The PDK used here is ASAP7 with modified .lib files: the timing, capacitance and power values were changed, while the .lef, .gds and wire RC files are unchanged. All results below are for the modified .lib, and differ from what the original PDK gives.

==> src/rtl/operand_fetch_unit.sv <==
// Operand fetch unit: decode-side consumer of the 2R/1W register file.
// It drives the register file read addresses from the IF/ID fields and
// forwards EX/MEM/WB results into the operands. A load-use hazard inserts one
// bubble. The unit also owns the ID/EX pipeline register and its
// valid/ready handshake with execute.
//
// Ports:
//   CLK, RST                       clock, asynchronous active-high reset
//   id_valid / id_ready            IF/ID handshake
//   id_rs1, id_rs2, id_rd          source/destination register numbers
//   id_reg_write, id_is_load       decoded control bits
//   rf_a1, rf_a2 / rf_rd1, rf_rd2  register file read addresses / data
//   ex_result                      ALU result of the instruction in EX
//   mem_rd, mem_reg_write, mem_result
//                                  MEM-stage forwarding source
//   wb_rd, wb_reg_write, wb_data   WB-stage forwarding source
//   ex_ready, flush                execute back-pressure, pipeline flush
//   ex_valid, ex_rd, ex_reg_write, ex_is_load, ex_op1, ex_op2
//                                  ID/EX register outputs
//   stall_count                    saturating count of load-use bubbles
module operand_fetch_unit #(
  parameter int unsigned XLEN = 32,
  parameter int unsigned AW   = 5
) (
  input  logic            CLK,
  input  logic            RST,
  input  logic            id_valid,
  output logic            id_ready,
  input  logic [AW-1:0]   id_rs1,
  input  logic [AW-1:0]   id_rs2,
  input  logic [AW-1:0]   id_rd,
  input  logic            id_reg_write,
  input  logic            id_is_load,
  output logic [AW-1:0]   rf_a1,
  output logic [AW-1:0]   rf_a2,
  input  logic [XLEN-1:0] rf_rd1,
  input  logic [XLEN-1:0] rf_rd2,
  input  logic [XLEN-1:0] ex_result,
  input  logic [AW-1:0]   mem_rd,
  input  logic            mem_reg_write,
  input  logic [XLEN-1:0] mem_result,
  input  logic [AW-1:0]   wb_rd,
  input  logic            wb_reg_write,
  input  logic [XLEN-1:0] wb_data,
  input  logic            ex_ready,
  input  logic            flush,
  output logic            ex_valid,
  output logic [AW-1:0]   ex_rd,
  output logic            ex_reg_write,
  output logic            ex_is_load,
  output logic [XLEN-1:0] ex_op1,
  output logic [XLEN-1:0] ex_op2,
  output logic [31:0]     stall_count
);

  typedef enum logic [0:0] {StRun, StHold} state_e;

  state_e          state_q, state_d;
  logic            ex_valid_q, ex_valid_d;
  logic [AW-1:0]   ex_rd_q, ex_rd_d;
  logic            ex_reg_write_q, ex_reg_write_d;
  logic            ex_is_load_q, ex_is_load_d;
  logic [XLEN-1:0] ex_op1_q, ex_op1_d;
  logic [XLEN-1:0] ex_op2_q, ex_op2_d;
  logic [31:0]     stall_count_q, stall_count_d;

  logic            freeze;
  logic            hazard;
  logic [XLEN-1:0] fwd1, fwd2;

  assign rf_a1 = id_rs1;
  assign rf_a2 = id_rs2;

  // A load in EX cannot forward its data yet, so a dependent instruction waits.
  assign hazard = ex_valid_q && ex_is_load_q && ex_reg_write_q && (ex_rd_q != '0) &&
                  ((ex_rd_q == id_rs1) || (ex_rd_q == id_rs2)) && id_valid;

  function automatic logic [XLEN-1:0] fwd_sel(input logic [AW-1:0]   rs,
                                              input logic [XLEN-1:0] rf_val);
    if (rs == '0) begin
      return '0;
    end else if (ex_valid_q && ex_reg_write_q && !ex_is_load_q && (ex_rd_q == rs)) begin
      return ex_result;
    end else if (mem_reg_write && (mem_rd == rs)) begin
      return mem_result;
    end else if (wb_reg_write && (wb_rd == rs)) begin
      return wb_data;
    end else begin
      return rf_val;
    end
  endfunction

  assign fwd1 = fwd_sel(id_rs1, rf_rd1);
  assign fwd2 = fwd_sel(id_rs2, rf_rd2);

  // HOLD tracks an occupied EX slot that execute has not taken yet.
  always_comb begin
    state_d = state_q;
    freeze  = 1'b0;
    unique case (state_q)
      StRun: begin
        freeze = ex_valid_q && !ex_ready;
        if (freeze) state_d = StHold;
      end
      StHold: begin
        freeze = !ex_ready;
        if (ex_ready) state_d = StRun;
      end
      default: state_d = StRun;
    endcase
    if (flush) state_d = StRun;
  end

  assign id_ready = !flush && !hazard && !freeze;

  always_comb begin
    ex_valid_d     = ex_valid_q;
    ex_rd_d        = ex_rd_q;
    ex_reg_write_d = ex_reg_write_q;
    ex_is_load_d   = ex_is_load_q;
    ex_op1_d       = ex_op1_q;
    ex_op2_d       = ex_op2_q;
    stall_count_d  = stall_count_q;
    if (flush) begin
      ex_valid_d = 1'b0;
    end else if (freeze) begin
      // Hold wins over a simultaneous hazard: nothing moves, nothing counted.
    end else if (hazard) begin
      ex_valid_d = 1'b0;
      if (stall_count_q != '1) stall_count_d = stall_count_q + 32'd1;
    end else if (id_valid) begin
      ex_valid_d     = 1'b1;
      ex_rd_d        = id_rd;
      ex_reg_write_d = id_reg_write;
      ex_is_load_d   = id_is_load;
      ex_op1_d       = fwd1;
      ex_op2_d       = fwd2;
    end else begin
      ex_valid_d = 1'b0;
    end
  end

  always_ff @(posedge CLK or posedge RST) begin
    if (RST) begin
      state_q        <= StRun;
      ex_valid_q     <= 1'b0;
      ex_rd_q        <= '0;
      ex_reg_write_q <= 1'b0;
      ex_is_load_q   <= 1'b0;
      ex_op1_q       <= '0;
      ex_op2_q       <= '0;
      stall_count_q  <= '0;
    end else begin
      state_q        <= state_d;
      ex_valid_q     <= ex_valid_d;
      ex_rd_q        <= ex_rd_d;
      ex_reg_write_q <= ex_reg_write_d;
      ex_is_load_q   <= ex_is_load_d;
      ex_op1_q       <= ex_op1_d;
      ex_op2_q       <= ex_op2_d;
      stall_count_q  <= stall_count_d;
    end
  end

  assign ex_valid     = ex_valid_q;
  assign ex_rd        = ex_rd_q;
  assign ex_reg_write = ex_reg_write_q;
  assign ex_is_load   = ex_is_load_q;
  assign ex_op1       = ex_op1_q;
  assign ex_op2       = ex_op2_q;
  assign stall_count  = stall_count_q;

endmodule

==> config.mk <==
export PLATFORM = asap7
export DESIGN_NAME = operand_fetch_unit
export DESIGN_NICKNAME = d
export VERILOG_FILES = /design/src/rtl/operand_fetch_unit.sv
export SDC_FILE = /design/constraint.sdc
export NUM_CORES = 1
export LEC_CHECK = 0
export BUFFER_PORTS_ARGS = -buffer_cell BUFx4_ASAP7_75t_R
export CAP_MARGIN = 20
export CORE_AREA = 1 1 15.2 15.4
export CORNER = TC
export DETAILED_ROUTE_END_ITERATION = 8
export DIE_AREA = 0 0 16.2 16.4
export PLACE_DENSITY_LB_ADDON = 0.05
export SLEW_MARGIN = 20
export SYNTH_ARGS = -nofsm -noshare
export SYNTH_HDL_FRONTEND = slang
export SYNTH_SLANG_ARGS = --single-unit
export TC_NLDM_LIB_FILES = /design/modified/asap7sc7p5t_AO_RVT_TT_nldm_211120.lib /design/modified/asap7sc7p5t_INVBUF_RVT_TT_nldm_220122.lib /design/modified/asap7sc7p5t_OA_RVT_TT_nldm_211120.lib /design/modified/asap7sc7p5t_SIMPLE_RVT_TT_nldm_211120.lib /design/modified/asap7sc7p5t_SEQ_RVT_TT_nldm_220123.lib
==> constraint.sdc <==
# times in ps, capacitances in fF
create_clock -name CLK -period 655 [get_ports CLK]
set_input_delay 131 -clock CLK [delete_from_list [all_inputs] [get_ports CLK]]
set_output_delay 131 -clock CLK [all_outputs]
set_load 1 [all_outputs]
==> asap7_excerpts/config.mk <==
# From asap7/config.mk (excerpt)
# The design's config.mk overrides what is set with ?=.
export DONT_USE_CELLS          = *x1p*_ASAP7* *xp*_ASAP7*
export DONT_USE_CELLS          += SDF* ICG*
export IO_PLACER_H             ?= M4
export IO_PLACER_V             ?= M5
export PLACE_DENSITY ?= 0.60
export MIN_ROUTING_LAYER       ?= M2
export MIN_CLK_ROUTING_LAYER   ?= M4
export MAX_ROUTING_LAYER       ?= M7
==> asap7_excerpts/tech.lef <==
# From asap7/lef/asap7_tech_1x_201209.lef (excerpt)
LAYER M1
  TYPE ROUTING ;
  DIRECTION VERTICAL ;
  PITCH 0.036 ;
  WIDTH 0.018 ;
END M1
LAYER M2
  TYPE ROUTING ;
  DIRECTION HORIZONTAL ;
  WIDTH 0.018 ;
  PITCH 0.045 0.036 ;
END M2
LAYER M3
  TYPE ROUTING ;
  DIRECTION VERTICAL ;
  PITCH 0.036 ;
  WIDTH 0.018 ;
END M3
LAYER M4
  TYPE ROUTING ;
  DIRECTION HORIZONTAL ;
  PITCH 0.048 ;
  WIDTH 0.024 ;
END M4
LAYER M5
  TYPE ROUTING ;
  DIRECTION VERTICAL ;
  PITCH 0.048 ;
  WIDTH 0.024 ;
END M5
LAYER M6
  TYPE ROUTING ;
  DIRECTION HORIZONTAL ;
  PITCH 0.064 ;
  WIDTH 0.032 ;
END M6
LAYER M7
  TYPE ROUTING ;
  DIRECTION VERTICAL ;
  PITCH 0.064 ;
  WIDTH 0.032 ;
  TYPE ROUTING ;
  DIRECTION VERTICAL ;
END M7
# From asap7/lef/asap7sc7p5t_28_R_1x_220121a.lef (excerpt)
SITE asap7sc7p5t
  CLASS CORE ;
  SIZE 0.054 BY 0.270 ;
END asap7sc7p5t
==> asap7_excerpts/setRC.tcl <==
# From asap7/setRC.tcl (excerpt)
# kohm/um and fF/um, for estimates until the routed wires are extracted.
set_layer_rc -layer M2 -resistance 4.62311E-02 -capacitance 1.84542E-01
set_layer_rc -layer M3 -resistance 3.63251E-02 -capacitance 1.53955E-01
set_layer_rc -layer M4 -resistance 2.03083E-02 -capacitance 1.89434E-01
set_layer_rc -layer M5 -resistance 1.93005E-02 -capacitance 1.71593E-01
set_layer_rc -layer M6 -resistance 1.18619E-02 -capacitance 1.76146E-01
set_layer_rc -layer M7 -resistance 1.25311E-02 -capacitance 1.47030E-01
set_wire_rc -signal -resistance 3.23151E-02 -capacitance 1.73323E-01
set_wire_rc -clock -resistance 5.13971E-02 -capacitance 1.44549E-01
==> asap7_excerpts/modified/cells.lib <==
/* modified .lib (not the original values) */
/* An excerpt, not the whole library; the values are the modified ones that the flow read. It holds,
   for a selection of cell families, the type with the most total area after synthesis of run 1.
   Some cells of the worst setup path after synthesis of run 1 are included. Delay tables are given
   for some arcs of that path, cut to the rows and columns near its slews and loads. Where several
   tables fit an arc's edges, the slowest sets its delay; tables that set no delay on this path are
   left out. The other tables are samples, cut to their first index points. Units and nominal
   conditions, the same in each file, are given once. Other cells, attributes and tables are
   omitted. */
/* /design/modified/asap7sc7p5t_AO_RVT_TT_nldm_211120.lib (modified) */
library (asap7sc7p5t_AO_RVT_TT_nldm_211120) {
  delay_model : table_lookup;
  capacitive_load_unit (1,ff);
  leakage_power_unit : "1pW";
  time_unit : "1ps";
  voltage_unit : "1V";
  input_threshold_pct_fall : 50;
  input_threshold_pct_rise : 50;
  nom_voltage : 0.7;
  output_threshold_pct_fall : 50;
  output_threshold_pct_rise : 50;
  slew_lower_threshold_pct_fall : 10;
  slew_lower_threshold_pct_rise : 10;
  slew_upper_threshold_pct_fall : 90;
  slew_upper_threshold_pct_rise : 90;
  lu_table_template (delay_template_7x7_x1) {
    variable_1 : input_net_transition;
    variable_2 : total_output_net_capacitance;
  }
  power_lut_template (power_template_7x7_x1) {
    variable_1 : input_transition_time;
    variable_2 : total_output_net_capacitance;
  }
  cell (AO21x1_ASAP7_75t_R) {
    area : 0.08748;
    pin (Y) {
      direction : output;
      function : "(A1 * A2) + (B)";
      max_capacitance : 46.08;
      timing () {
        related_pin : "A1";
        timing_sense : positive_unate;
        timing_type : combinational;
        cell_fall (delay_template_7x7_x1) {
          index_1 ("10, 20, 40");
          index_2 ("1.44, 2.88, 5.76");
          values ( \
            "23.4839, 28.5946, 37.9774", \
            "26.6335, 31.7472, 41.1465", \
            "32.0611, 37.2443, 46.678" \
          );
        }
      }
    }
    pin (A1) {
      direction : input;
      capacitance : 0.644989;
    }
    pin (A2) {
      direction : input;
      capacitance : 0.661223;
    }
    pin (B) {
      direction : input;
      capacitance : 0.662055;
    }
  }
  cell (AO221x1_ASAP7_75t_R) {
    area : 0.1458;
    leakage_power () {
      value : 233.301;
    }
    pin (Y) {
      direction : output;
      function : "(A1 * A2) + (B1 * B2) + (C)";
      max_capacitance : 46.08;
      internal_power () {
        related_pin : "C";
        when : "(!A1 * !A2 * !B1 * !B2)";
        rise_power (power_template_7x7_x1) {
          index_1 ("5, 10");
          index_2 ("0.72, 1.44");
          values ( \
            "0.0841707, 0.0875551", \
            "0.0821484, 0.0853876" \
          );
        }
      }
    }
    pin (A1) {
      direction : input;
      capacitance : 0.547416;
    }
    pin (A2) {
      direction : input;
      capacitance : 0.507623;
    }
    pin (B1) {
      direction : input;
      capacitance : 0.60069;
    }
    pin (B2) {
      direction : input;
      capacitance : 0.562547;
    }
    pin (C) {
      direction : input;
      capacitance : 0.558723;
    }
  }
}
/* /design/modified/asap7sc7p5t_INVBUF_RVT_TT_nldm_220122.lib (modified) */
library (asap7sc7p5t_INVBUF_RVT_TT_nldm_211120) {
  lu_table_template (delay_template_7x7_x1) {
    variable_1 : input_net_transition;
    variable_2 : total_output_net_capacitance;
  }
  cell (BUFx2_ASAP7_75t_R) {
    area : 0.0729;
    leakage_power () {
      value : 197.818;
    }
    pin (Y) {
      direction : output;
      function : "A";
      max_capacitance : 92.16;
      timing () {
        related_pin : "A";
        timing_sense : positive_unate;
        timing_type : combinational;
        cell_fall (delay_template_7x7_x1) {
          index_1 ("5, 10");
          index_2 ("5.76, 11.52, 23.04");
          values ( \
            "16.6039, 22.6044, 34.2821", \
            "17.6626, 23.6634, 35.3625" \
          );
        }
      }
    }
    pin (A) {
      direction : input;
      capacitance : 0.694563;
    }
  }
  cell (INVx1_ASAP7_75t_R) {
    area : 0.04374;
    leakage_power () {
      value : 77.2498;
    }
    pin (Y) {
      direction : output;
      function : "!A";
      max_capacitance : 46.08;
      timing () {
        related_pin : "A";
        timing_sense : negative_unate;
        timing_type : combinational;
        cell_rise (delay_template_7x7_x1) {
          index_1 ("5, 10, 20");
          index_2 ("0.72, 1.44");
          values ( \
            "4.07522, 5.80634", \
            "5.13262, 6.85338", \
            "6.83999, 9.00847" \
          );
        }
      }
    }
    pin (A) {
      direction : input;
      capacitance : 0.725316;
    }
  }
}
/* /design/modified/asap7sc7p5t_OA_RVT_TT_nldm_211120.lib (modified) */
library (asap7sc7p5t_OA_RVT_TT_nldm_211120) {
  lu_table_template (delay_template_7x7_x1) {
    variable_1 : input_net_transition;
    variable_2 : total_output_net_capacitance;
  }
  power_lut_template (power_template_7x7_x1) {
    variable_1 : input_transition_time;
    variable_2 : total_output_net_capacitance;
  }
  cell (OA21x2_ASAP7_75t_R) {
    area : 0.10206;
    leakage_power () {
      value : 419.66;
    }
    pin (Y) {
      direction : output;
      function : "(A1 * B) + (A2 * B)";
      max_capacitance : 92.16;
      timing () {
        related_pin : "A1";
        timing_sense : positive_unate;
        timing_type : combinational;
        cell_rise (delay_template_7x7_x1) {
          index_1 ("5, 10, 20");
          index_2 ("1.44, 2.88, 5.76");
          values ( \
            "13.0416, 15.3219, 19.2796", \
            "13.982, 16.2607, 20.2135", \
            "16.0287, 18.2728, 22.2326" \
          );
        }
      }
      internal_power () {
        related_pin : "B";
        when : "(!A1 * A2)";
        rise_power (power_template_7x7_x1) {
          index_1 ("5, 10");
          index_2 ("1.44, 2.88");
          values ( \
            "0.188795, 0.197919", \
            "0.18477, 0.193619" \
          );
        }
      }
    }
    pin (A1) {
      direction : input;
      capacitance : 0.637887;
    }
    pin (A2) {
      direction : input;
      capacitance : 0.672625;
    }
    pin (B) {
      direction : input;
      capacitance : 0.658552;
    }
  }
}
/* /design/modified/asap7sc7p5t_SIMPLE_RVT_TT_nldm_211120.lib (modified) */
library (asap7sc7p5t_SIMPLE_RVT_TT_nldm_211120) {
  lu_table_template (delay_template_7x7_x1) {
    variable_1 : input_net_transition;
    variable_2 : total_output_net_capacitance;
  }
  cell (AND2x2_ASAP7_75t_R) {
    area : 0.08748;
    leakage_power () {
      value : 194.722;
    }
    pin (Y) {
      direction : output;
      function : "(A * B)";
      max_capacitance : 92.16;
      timing () {
        related_pin : "A";
        timing_sense : positive_unate;
        timing_type : combinational;
        cell_fall (delay_template_7x7_x1) {
          index_1 ("20, 40");
          index_2 ("1.44, 2.88, 5.76");
          values ( \
            "20.0815, 22.5399, 26.7087", \
            "25.3276, 27.8567, 32.0666" \
          );
        }
      }
    }
    pin (A) {
      direction : input;
      capacitance : 0.517159;
    }
    pin (B) {
      direction : input;
      capacitance : 0.563165;
    }
  }
  cell (NAND2x1_ASAP7_75t_R) {
    area : 0.08748;
    leakage_power () {
      value : 205.28;
    }
    pin (Y) {
      direction : output;
      function : "(!A) + (!B)";
      max_capacitance : 46.08;
      timing () {
        related_pin : "A";
        timing_sense : negative_unate;
        timing_type : combinational;
        cell_rise (delay_template_7x7_x1) {
          index_1 ("5, 10, 20");
          index_2 ("0.72, 1.44, 2.88");
          values ( \
            "6.95266, 8.93867, 12.8123", \
            "8.10197, 10.1532, 14.0139", \
            "10.553, 12.5655, 16.474" \
          );
        }
      }
    }
    pin (A) {
      direction : input;
      capacitance : 1.43577;
    }
    pin (B) {
      direction : input;
      capacitance : 1.43598;
    }
  }
  cell (NOR2x1_ASAP7_75t_R) {
    area : 0.08748;
    leakage_power () {
      value : 152.637;
    }
    pin (Y) {
      direction : output;
      function : "(!A * !B)";
      max_capacitance : 46.08;
      timing () {
        related_pin : "A";
        timing_sense : negative_unate;
        timing_type : combinational;
        cell_rise (delay_template_7x7_x1) {
          index_1 ("5, 10");
          index_2 ("0.72, 1.44, 2.88");
          values ( \
            "7.21701, 9.39869, 13.6966", \
            "8.38622, 10.5851, 14.9054" \
          );
        }
      }
    }
    pin (A) {
      direction : input;
      capacitance : 1.12152;
    }
    pin (B) {
      direction : input;
      capacitance : 1.13924;
    }
  }
  cell (OR4x1_ASAP7_75t_R) {
    area : 0.10206;
    leakage_power () {
      value : 129.687;
    }
    pin (Y) {
      direction : output;
      function : "(A) + (B) + (C) + (D)";
      max_capacitance : 46.08;
    }
    pin (A) {
      direction : input;
      capacitance : 0.643869;
    }
    pin (B) {
      direction : input;
      capacitance : 0.596003;
    }
    pin (C) {
      direction : input;
      capacitance : 0.591599;
    }
    pin (D) {
      direction : input;
      capacitance : 0.612611;
    }
  }
  cell (OR5x1_ASAP7_75t_R) {
    area : 0.11664;
    pin (Y) {
      direction : output;
      function : "(A) + (B) + (C) + (D) + (E)";
      max_capacitance : 46.08;
      timing () {
        related_pin : "C";
        timing_sense : positive_unate;
        timing_type : combinational;
        cell_fall (delay_template_7x7_x1) {
          index_1 ("10, 20");
          index_2 ("1.44, 2.88, 5.76");
          values ( \
            "33.085, 38.0287, 46.1013", \
            "34.4752, 39.4242, 47.4876" \
          );
        }
      }
    }
    pin (A) {
      direction : input;
      capacitance : 0.557994;
    }
    pin (B) {
      direction : input;
      capacitance : 0.50724;
    }
    pin (C) {
      direction : input;
      capacitance : 0.505446;
    }
    pin (D) {
      direction : input;
      capacitance : 0.506127;
    }
    pin (E) {
      direction : input;
      capacitance : 0.54642;
    }
  }
  cell (TIEHIx1_ASAP7_75t_R) {
    area : 0.04374;
    leakage_power () {
      value : 1.76243;
    }
    pin (H) {
      direction : output;
      function : "1";
    }
  }
  cell (XNOR2x1_ASAP7_75t_R) {
    area : 0.17496;
    pin (Y) {
      direction : output;
      function : "(A * B) + (!A * !B)";
      max_capacitance : 46.08;
      timing () {
        related_pin : "B";
        timing_sense : positive_unate;
        timing_type : combinational;
        when : "A";
        cell_fall (delay_template_7x7_x1) {
          index_1 ("10, 20");
          index_2 ("0.72, 1.44");
          values ( \
            "18.2173, 20.517", \
            "21.5612, 23.8646" \
          );
        }
      }
    }
    pin (A) {
      direction : input;
      capacitance : 2.18817;
    }
    pin (B) {
      direction : input;
      capacitance : 2.18354;
    }
  }
  cell (XNOR2x2_ASAP7_75t_R) {
    area : 0.16038;
    leakage_power () {
      value : 409.209;
    }
    pin (Y) {
      direction : output;
      function : "(A * B) + (!A * !B)";
      max_capacitance : 92.16;
    }
    pin (A) {
      direction : input;
      capacitance : 1.40062;
    }
    pin (B) {
      direction : input;
      capacitance : 1.3541;
    }
  }
}
/* /design/modified/asap7sc7p5t_SEQ_RVT_TT_nldm_220123.lib (modified) */
library (asap7sc7p5t_SEQ_RVT_TT_nldm_220123) {
  lu_table_template (delay_template_7x7) {
    variable_1 : input_net_transition;
    variable_2 : total_output_net_capacitance;
  }
  power_lut_template (passive_power_template_7x1) {
    variable_1 : input_transition_time;
  }
  cell (DFFASRHQNx1_ASAP7_75t_R) {
    area : 0.37908;
    leakage_power () {
      value : 571.339;
    }
    pin (QN) {
      direction : output;
      function : "IQN";
      max_capacitance : 46.08;
      timing () {
        related_pin : "CLK";
        timing_sense : non_unate;
        timing_type : rising_edge;
        cell_rise (delay_template_7x7) {
          index_1 ("5, 10");
          index_2 ("0.72, 1.44, 2.88");
          values ( \
            "26.6687, 29.3658, 33.8008", \
            "27.5656, 30.2617, 34.6998" \
          );
        }
      }
    }
    pin (CLK) {
      direction : input;
      capacitance : 0.657317;
      internal_power () {
        when : "(!D * !RESETN * !SETN * !QN)";
        rise_power (passive_power_template_7x1) {
          index_1 ("5, 10");
          values ( \
            "0.277695, 0.274672" \
          );
        }
      }
    }
    pin (D) {
      direction : input;
      capacitance : 0.797584;
    }
    pin (RESETN) {
      direction : input;
      capacitance : 1.0505;
    }
    pin (SETN) {
      direction : input;
      capacitance : 1.53282;
    }
    ff (IQN,IQNN) {
      clear : "!SETN";
      clocked_on : "CLK";
      next_state : "!D";
      preset : "!RESETN";
    }
  }
}
(results with the modified .lib)
# ---- Cells and area after synthesis of run 1, for the excerpt's cell types
# cell_type n area_um2
set synth_cell_usage {}
lappend synth_cell_usage {DFFASRHQNx1 105 39.803}
lappend synth_cell_usage {AO221x1 64 9.331}
lappend synth_cell_usage {OA21x2 75 7.654}
lappend synth_cell_usage {XNOR2x2 36 5.774}
lappend synth_cell_usage {INVx1 122 5.336}
lappend synth_cell_usage {BUFx2 72 5.249}
lappend synth_cell_usage {AND2x2 38 3.324}
lappend synth_cell_usage {OR4x1 20 2.041}
lappend synth_cell_usage {XNOR2x1 9 1.575}
lappend synth_cell_usage {OR5x1 11 1.283}
lappend synth_cell_usage {NOR2x1 8 0.700}
lappend synth_cell_usage {AO21x1 6 0.525}
lappend synth_cell_usage {NAND2x1 4 0.350}
lappend synth_cell_usage {TIEHIx1 1 0.044}
lappend synth_cell_usage {{other types (17)} 217 27.265}
lappend synth_cell_usage {total 788 110.254}

# ---- Slew, load and delay along the worst setup path after synthesis of run 1
# OpenSTA, ideal clock, no wires.
dict set report synth_path_start {
  path_type {input port to output port}
  port_arrival_ps 131.0
}
# cell_type pins edge_in_out input_slew_ps fanout load_fF cell_delay_ps
set synth_path_arcs {}
lappend synth_path_arcs {BUFx2 {A -> Y} {fall -> fall} 0.0 6 7.46 17.3}
lappend synth_path_arcs {XNOR2x1 {B -> Y} {fall -> fall} 18.1 1 0.51 20.2}
lappend synth_path_arcs {OR5x1 {C -> Y} {fall -> fall} 10.9 4 3.35 39.5}
lappend synth_path_arcs {AO21x1 {A1 -> Y} {fall -> fall} 23.5 3 2.83 32.5}
lappend synth_path_arcs {AND2x2 {A -> Y} {fall -> fall} 22.8 1 1.00 20.1}
dict set report synth_path_end {
  arrival_ps 260.6
  t_required_ps 524.0
  setup_slack_ps 263.4
}

(results with the modified .lib)
==> run summary, run 1 <==
Hold EP -> ex_op1[24]$_DFFE_PP0P_
Cell variety after synth -> 31
H-tree Lvls -> 3
Cell Rows -> 53
GR Util M4 -> 6.44%
Non-Filler Instances -> 1254
area taken by flip-flops and latches -> 39.8 µm²
RSZ-0062 raised after global routing -> no
hpwl dp -> 2.43 mm
total chip power -> 0.483 mW
Hold Crit Start -> ex_op1[24]$_DFFE_PP0P_
number of max-cap violations -> 0
WHS Path Cells -> 1
routed len/inst -> 2.66 µm
outcome -> finished, final reports clean
final hold violation count -> 0
Post-Syn Area -> 110 µm²
die height -> 16.4 µm
Worst R2R Start -> ex_rd[1]$_DFFE_PP0P_
Max FO, Critical Path -> 7
worst path arrival time -> 295 ps
Max Clk Rate -> 2350 MHz
total placed cells including tap cells -> 1239
R2R cell count -> 7
DR vias -> 9902
CTS Hold Bufs -> 0
Core Area -> 202 µm²
Crit. End Element -> output pin
M3 Use GR -> 28.0%
worst setup margin -> 229 ps
DRC -> 0
share of cells above drive strength 1 -> 43.6%
setup violators final -> 0
Starting Density -> 54.5%
area of the multi-input gates -> 59.7 µm²
Post-CTS Resized -> 0
antenna cells -> 0
PortBufs -> 308
Cells after Synth -> 788
Pre-antenna DRT Iters -> 4
Static Leak -> 202 nW
pwr/cell area -> 3300 nW/µm²
register bit total from synthesis -> 105
die footprint -> 266 µm²
Vias/cell -> 7.90
Worst R2R Setup Slack -> 334 ps
crit path kind -> primary input to output pin
global-route wire length before repair -> 4.97 mm
Die Wd -> 16.2 µm
fin. max-slew vios -> 0
busiest grt layer -> M2
final period demand of the worst path -> 426 ps
GR Layer Usage M2 -> 33.9%
clock tree buffer depth -> 2
Req. time, crit path -> 524 ps
vias in the first global route -> 9042
post-synthesis sequential area ratio -> 36.1%
CP startpoint kind -> primary input
pre-CTS setup slack -> 218 ps
Syn Area/Cell -> 0.140 µm²
final worst-path cycle share -> 65.0%
worst reg2reg endpoint -> ex_op2[16]$_DFFE_PP0P_
number of top-level pins -> 309
Total GRT Usage -> 14.9%
final setup TNS -> 0 ps
CTS buffer count -> 9
fin util -> 72.4%
initial drt markers -> 220
CTS root buf -> BUFx4
synth-to-layout area growth -> 32.9%
GP Congestion -> 0.608
setup bufs post-CTS -> 0
Clock Skew -> 5.69 ps
Fillers -> 1067
Least-Margin Pin Slew -> 210 ps
Routed Antenna Nets -> 0
Syn. warnings -> 1
Max-slew headroom -> 34.4%
pin count of the biggest net entering global routing -> 42
TritonCTS clock tree -> done
routed wire length -> 3.33 mm
Clock Latency Late Sink -> 46 ps
Final nets -> 1338
grt total ovfl -> 0
Hold WC Path Type -> flop to flop
clock sink total -> 105
Clk pin slew, worst setup/hold paths -> 23 ps
maximum VDD drop -> 1260 µV
power by group:
part / switching (mW) / total (mW) / internal [mW]
Combinational: 0.0931 / 0.178 / 0.0848
Sequential: 0.0177 / 0.199 / 0.182
Clock: 0.0848 / 0.106 / 0.0208
Total: 0.196 / 0.483 / 0.287
layer usage:
metal  share of wire, %  wire, µm
M7                    0         0
M6                    0         0
M5                  6.0       201
M4                   17       574
M3                   44      1470
M2                   33      1080
stage by stage:
stage	hold WS [ps]	cell area (µm²)
6_report	29.5	146
5_1_grt	30.1	146
2_1_floorplan	29.2	115
3_3_place_gp	29.8	144
3_5_place_dp	30.1	145
4_1_cts	29.6	146
layout by cell type, fill, tap and decap left out, types with 3 or more instances in the layout:
| cell | n |
|---|---|
| NAND2x1 | 4 |
| AND2x2 | 38 |
| OR4x1 | 20 |
| BUFx4 | 317 |
| NOR2x1 | 8 |
| OAI22x1 | 32 |
| OR2x2 | 10 |
| NOR3x1 | 4 |
| XOR2x2 | 5 |
| AO221x1 | 64 |
| OR5x1 | 11 |
| AND3x1 | 34 |
| AO21x1 | 6 |
| BUFx3 | 3 |
| XNOR2x2 | 36 |
| AO22x1 | 66 |
| OAI21x1 | 6 |
| INVx1 | 121 |
| INVx4 | 3 |
| TIEHIx1 | 105 |
| DFFASRHQNx1 | 105 |
| OR3x1 | 14 |
| XNOR2x1 | 9 |
| AOI22x1 | 34 |
| OA21x2 | 75 |
cells in the mapped netlist, drive strengths merged:
cell type  number  area share [%]
OAI21           6            0.63
TIEHI           1           0.040
OR4            20             1.9
NAND3           2            0.29
OA222           2            0.32
XNOR2          45             6.7
NOR2            8            0.63
OA21           75             6.9
AO21            7            0.57
AO221          64             8.5
AND3           34             2.7
AO222           2            0.32
AND4            2            0.19
NOR3            4            0.58
AO22           66             7.9
OR5            11             1.2
OR2            10            0.79
OR3            14             1.1
OAI22          32             4.2
AND5            1            0.11
DFFASRHQN     105              36
AND2           38             3.0
NAND2           4            0.32
XOR2            5            0.73
AO211           1            0.21
INV           122             4.8
AOI22          34             4.5
BUF            73             4.8
critical path: stages:
cell     delay [ps]
BUFx4            16
XNOR2x2          34
OR5x1            41
AO21x1           34
AND2x2           20
BUFx4            16
flip-flops by register name, summed over array words and instances, names as in the netlist:
register      flops
ex_op1           32
ex_op2           32
stall_count      32
ex_rd             5
ex_is_load        1
ex_reg_write      1
ex_valid          1
state_q           1
logic make-up (layout without fill, tap and decap cells):
group                     after synthesis  in the layout  synth area share, %
AOI/OAI and AO/OA                     289            289                 34.0
xor gates and xnor gates               50             50                 7.39
buffers and inverters                 195            451                 9.68
DFF                                   105            105                 36.1
other                                   1            105               0.0397
and+or+nand+nor                       148            148                 12.7
how the worst max path moves through the flow:
stage                             end  cells after the start      start
2_1_floorplan                id_ready                      5  id_rs2[0]
3_3_place_gp   ex_op2[18]$_DFFE_PP0P_                      7  id_rs2[2]
3_5_place_dp   ex_op2[17]$_DFFE_PP0P_                      7  id_rs2[2]
4_1_cts                      id_ready                      6  id_rs2[1]
5_1_grt                      id_ready                      6  id_rs2[1]
6_report                     id_ready                      6  id_rs2[1]
area by class of cell:
cell class	instances	area share, %
sequential	105	27.2
inverter	122	3.65
multi-input combinational	487	40.8
tap	106	2.11
clock buffer	9	0.627
timing repair buffer	314	22.2
tie	105	3.14
clock inverter	6	0.348
No activity file was read; power rests on OpenSTA's default activity.
==> run 2, diff against run 1 <==
--- a/config.mk
+++ b/config.mk
@@ -7,10 +7,10 @@
 export LEC_CHECK = 0
 export BUFFER_PORTS_ARGS = -buffer_cell BUFx4_ASAP7_75t_R
 export CAP_MARGIN = 20
-export CORE_AREA = 1 1 15.2 15.4
+export CORE_AREA = 1 1 15.7 15.9
 export CORNER = TC
 export DETAILED_ROUTE_END_ITERATION = 8
-export DIE_AREA = 0 0 16.2 16.4
+export DIE_AREA = 0 0 16.7 16.9
 export PLACE_DENSITY_LB_ADDON = 0.05
 export SLEW_MARGIN = 20
 export SYNTH_ARGS = -nofsm -noshare
==> constraint.sdc (replaced) <==
# times in ps, capacitances in fF
create_clock -name CLK -period 418 [get_ports CLK]
set_input_delay 83.6 -clock CLK [delete_from_list [all_inputs] [get_ports CLK]]
set_output_delay 83.6 -clock CLK [all_outputs]
set_load 1 [all_outputs]
(results with the modified .lib)
==> run 2 against run 1 <==
Cell count increased by 1.0%. Core utilization decreased by 2.9 points. Worst setup slack got worse by 140 ps. Critical path type unchanged.
==> run summary, run 2 (synthesis gave the netlist of run 1 again) <==
outcome -> finished, final reports clean
Flop pwr share -> 40.3%
Core Area -> 213 µm²
worst-path cell chain -> BUFx4 -> XNOR2x2 -> OR5x1 -> AO21x1 -> AND2x2 -> BUFx4
Max-slew headroom -> 42.4%
CP dominant cell by count -> BUFx4
total placed cells including tap cells -> 1251
Max Clk Rate -> 3020 MHz
Die Wd -> 16.7 µm
RSZ-0062 raised after global routing -> no
Crit. End Element -> output pin
CTS root buf -> BUFx4
share of cells above drive strength 1 -> 44.1%
area of the multi-input gates -> 59.7 µm²
vias in the first global route -> 9141
pin count of the biggest net entering global routing -> 71
Internal Power -> 0.454 mW
final worst-path cycle share -> 79.2%
CTS buffer count -> 9
setup violators final -> 0
total chip power -> 0.775 mW
Total GRT Usage -> 14.0%
R2R cell count -> 6
sw frac -> 41.4%
Static Leak -> 205 nW
fin util -> 69.5%
Req. time, crit path -> 334 ps
initial drt markers -> 261
routed wire length -> 3.33 mm
DRC -> 0
final hold violation count -> 0
Hold EP -> ex_op1[14]$_DFFE_PP0P_
Hold WC Path Type -> flop to flop
TritonCTS clock tree -> done
GP Congestion -> 0.568
Final nets -> 1348
setup bufs post-CTS -> 0
antenna cells -> 0
Clk pin slew, worst setup/hold paths -> 26 ps
Slowest cell on crit path -> OR5x1
PortBufs -> 308
crit path kind -> primary input to output pin
number of top-level pins -> 309
synth-to-layout area growth -> 34.4%
hpwl dp -> 2.48 mm
Clock power frac -> 24.0%
Hold Crit Start -> ex_op1[14]$_DFFE_PP0P_
Non-Filler Instances -> 1267
global-route wire length before repair -> 4.95 mm
most common cell after layout, fill and taps aside -> BUFx4
pre-CTS setup slack -> 81.8 ps
CP startpoint kind -> primary input
P_sw -> 0.321 mW
most frequent cells in the layout -> BUFx4 (317), INVx1 (121), DFFASRHQNx1 (105), TIEHIx1 (105), OA21x2 (75)
crit-path max cell delay -> 41 ps
Worst R2R Start -> ex_rd[0]$_DFFE_PP0P_
area taken by flip-flops and latches -> 39.8 µm²
number of max-cap violations -> 0
worst path arrival time -> 247 ps
Vias/cell -> 7.70
final setup TNS -> 0 ps
Clock Latency Late Sink -> 47 ps
die footprint -> 282 µm²
Routed Antenna Nets -> 0
fin. max-slew vios -> 0
die height -> 16.9 µm
clock tree buffer depth -> 2
CTS Hold Bufs -> 0
WHS Path Cells -> 1
clock sink total -> 105
Starting Density -> 51.7%
worst setup margin -> 87.1 ps
pwr/cell area -> 5230 nW/µm²
routed len/inst -> 2.63 µm
maximum VDD drop -> 1820 µV
H-tree Lvls -> 3
Pre-antenna DRT Iters -> 5
final period demand of the worst path -> 331 ps
Fillers -> 1184
Max FO, Critical Path -> 7
DR vias -> 9752
Post-CTS Resized -> 0
Clock Skew -> 6.30 ps
Worst R2R Setup Slack -> 132 ps
grt total ovfl -> 0
Least-Margin Pin Slew -> 184 ps
combinational power share -> 35.7%
worst reg2reg endpoint -> stall_count[3]$_DFFE_PP0P_
Cell Rows -> 54
==> run 2: per-stage QoR <==
step | cell area [µm²] | hold WS [ps]
floorplan | 115 | 29.2
global placement | 146 | 29.9
detailed placement | 146 | 30.0
CTS | 148 | 29.4
global route | 148 | 29.4
finish | 148 | 29.2
==> run 2: per-layer routing <==
layer	wire length (µm)	GRT usage [%]	vias up
M5	294	7.61	2
M6	0	0	0
M3	1500	26.8	860
M7	0	0	-
M4	495	6.73	229
M1	-	-	3480
M2	1040	28.2	5181
==> run 2: area by class of cell <==
cell class                 instances  area share (%)
clock buffer                       9           0.620
clock inverter                     7            1.14
multi-input combinational        487            40.3
inverter                         122            3.61
tap                              108            2.13
timing repair buffer             324            22.2
tie                              105            3.10
sequential                       105            26.9
==> run 2: worst max-delay path by stage <==
| stage | startpoint | endpoint | slack (ps) | cells after the start |
|---|---|---|---|---|
| 6_report | id_rs2[1] | id_ready | 87 | 6 |
| 5_1_grt | id_rs2[1] | id_ready | 83 | 6 |
| 4_1_cts | id_rs2[1] | id_ready | 88 | 6 |
| 3_5_place_dp | id_rs2[3] | ex_op2[26]$_DFFE_PP0P_ | 82 | 7 |
| 3_3_place_gp | id_rs2[3] | ex_op2[15]$_DFFE_PP0P_ | 82 | 7 |
| 2_1_floorplan | RST | ex_is_load$_DFFE_PP0P_ | 91 | 1 |
==> run 2: power by group through the flow <==
stage          clock (mW)  sequential, mW  combinational, mW
2_1_floorplan           0           0.317              0.160
3_3_place_gp            0           0.319              0.276
3_5_place_dp            0           0.319              0.277
4_1_cts             0.186           0.312              0.278
5_1_grt             0.195           0.314              0.290
6_report            0.186           0.312              0.277
==> run 2: critical path, delay by kind of cell <==
kind                   cells  cell delay [ps]
AND/OR/NAND/NOR            2               62
buffers and inverters      2               32
AO/OA/AOI/OAI              1               34
XOR/XNOR                   1               33
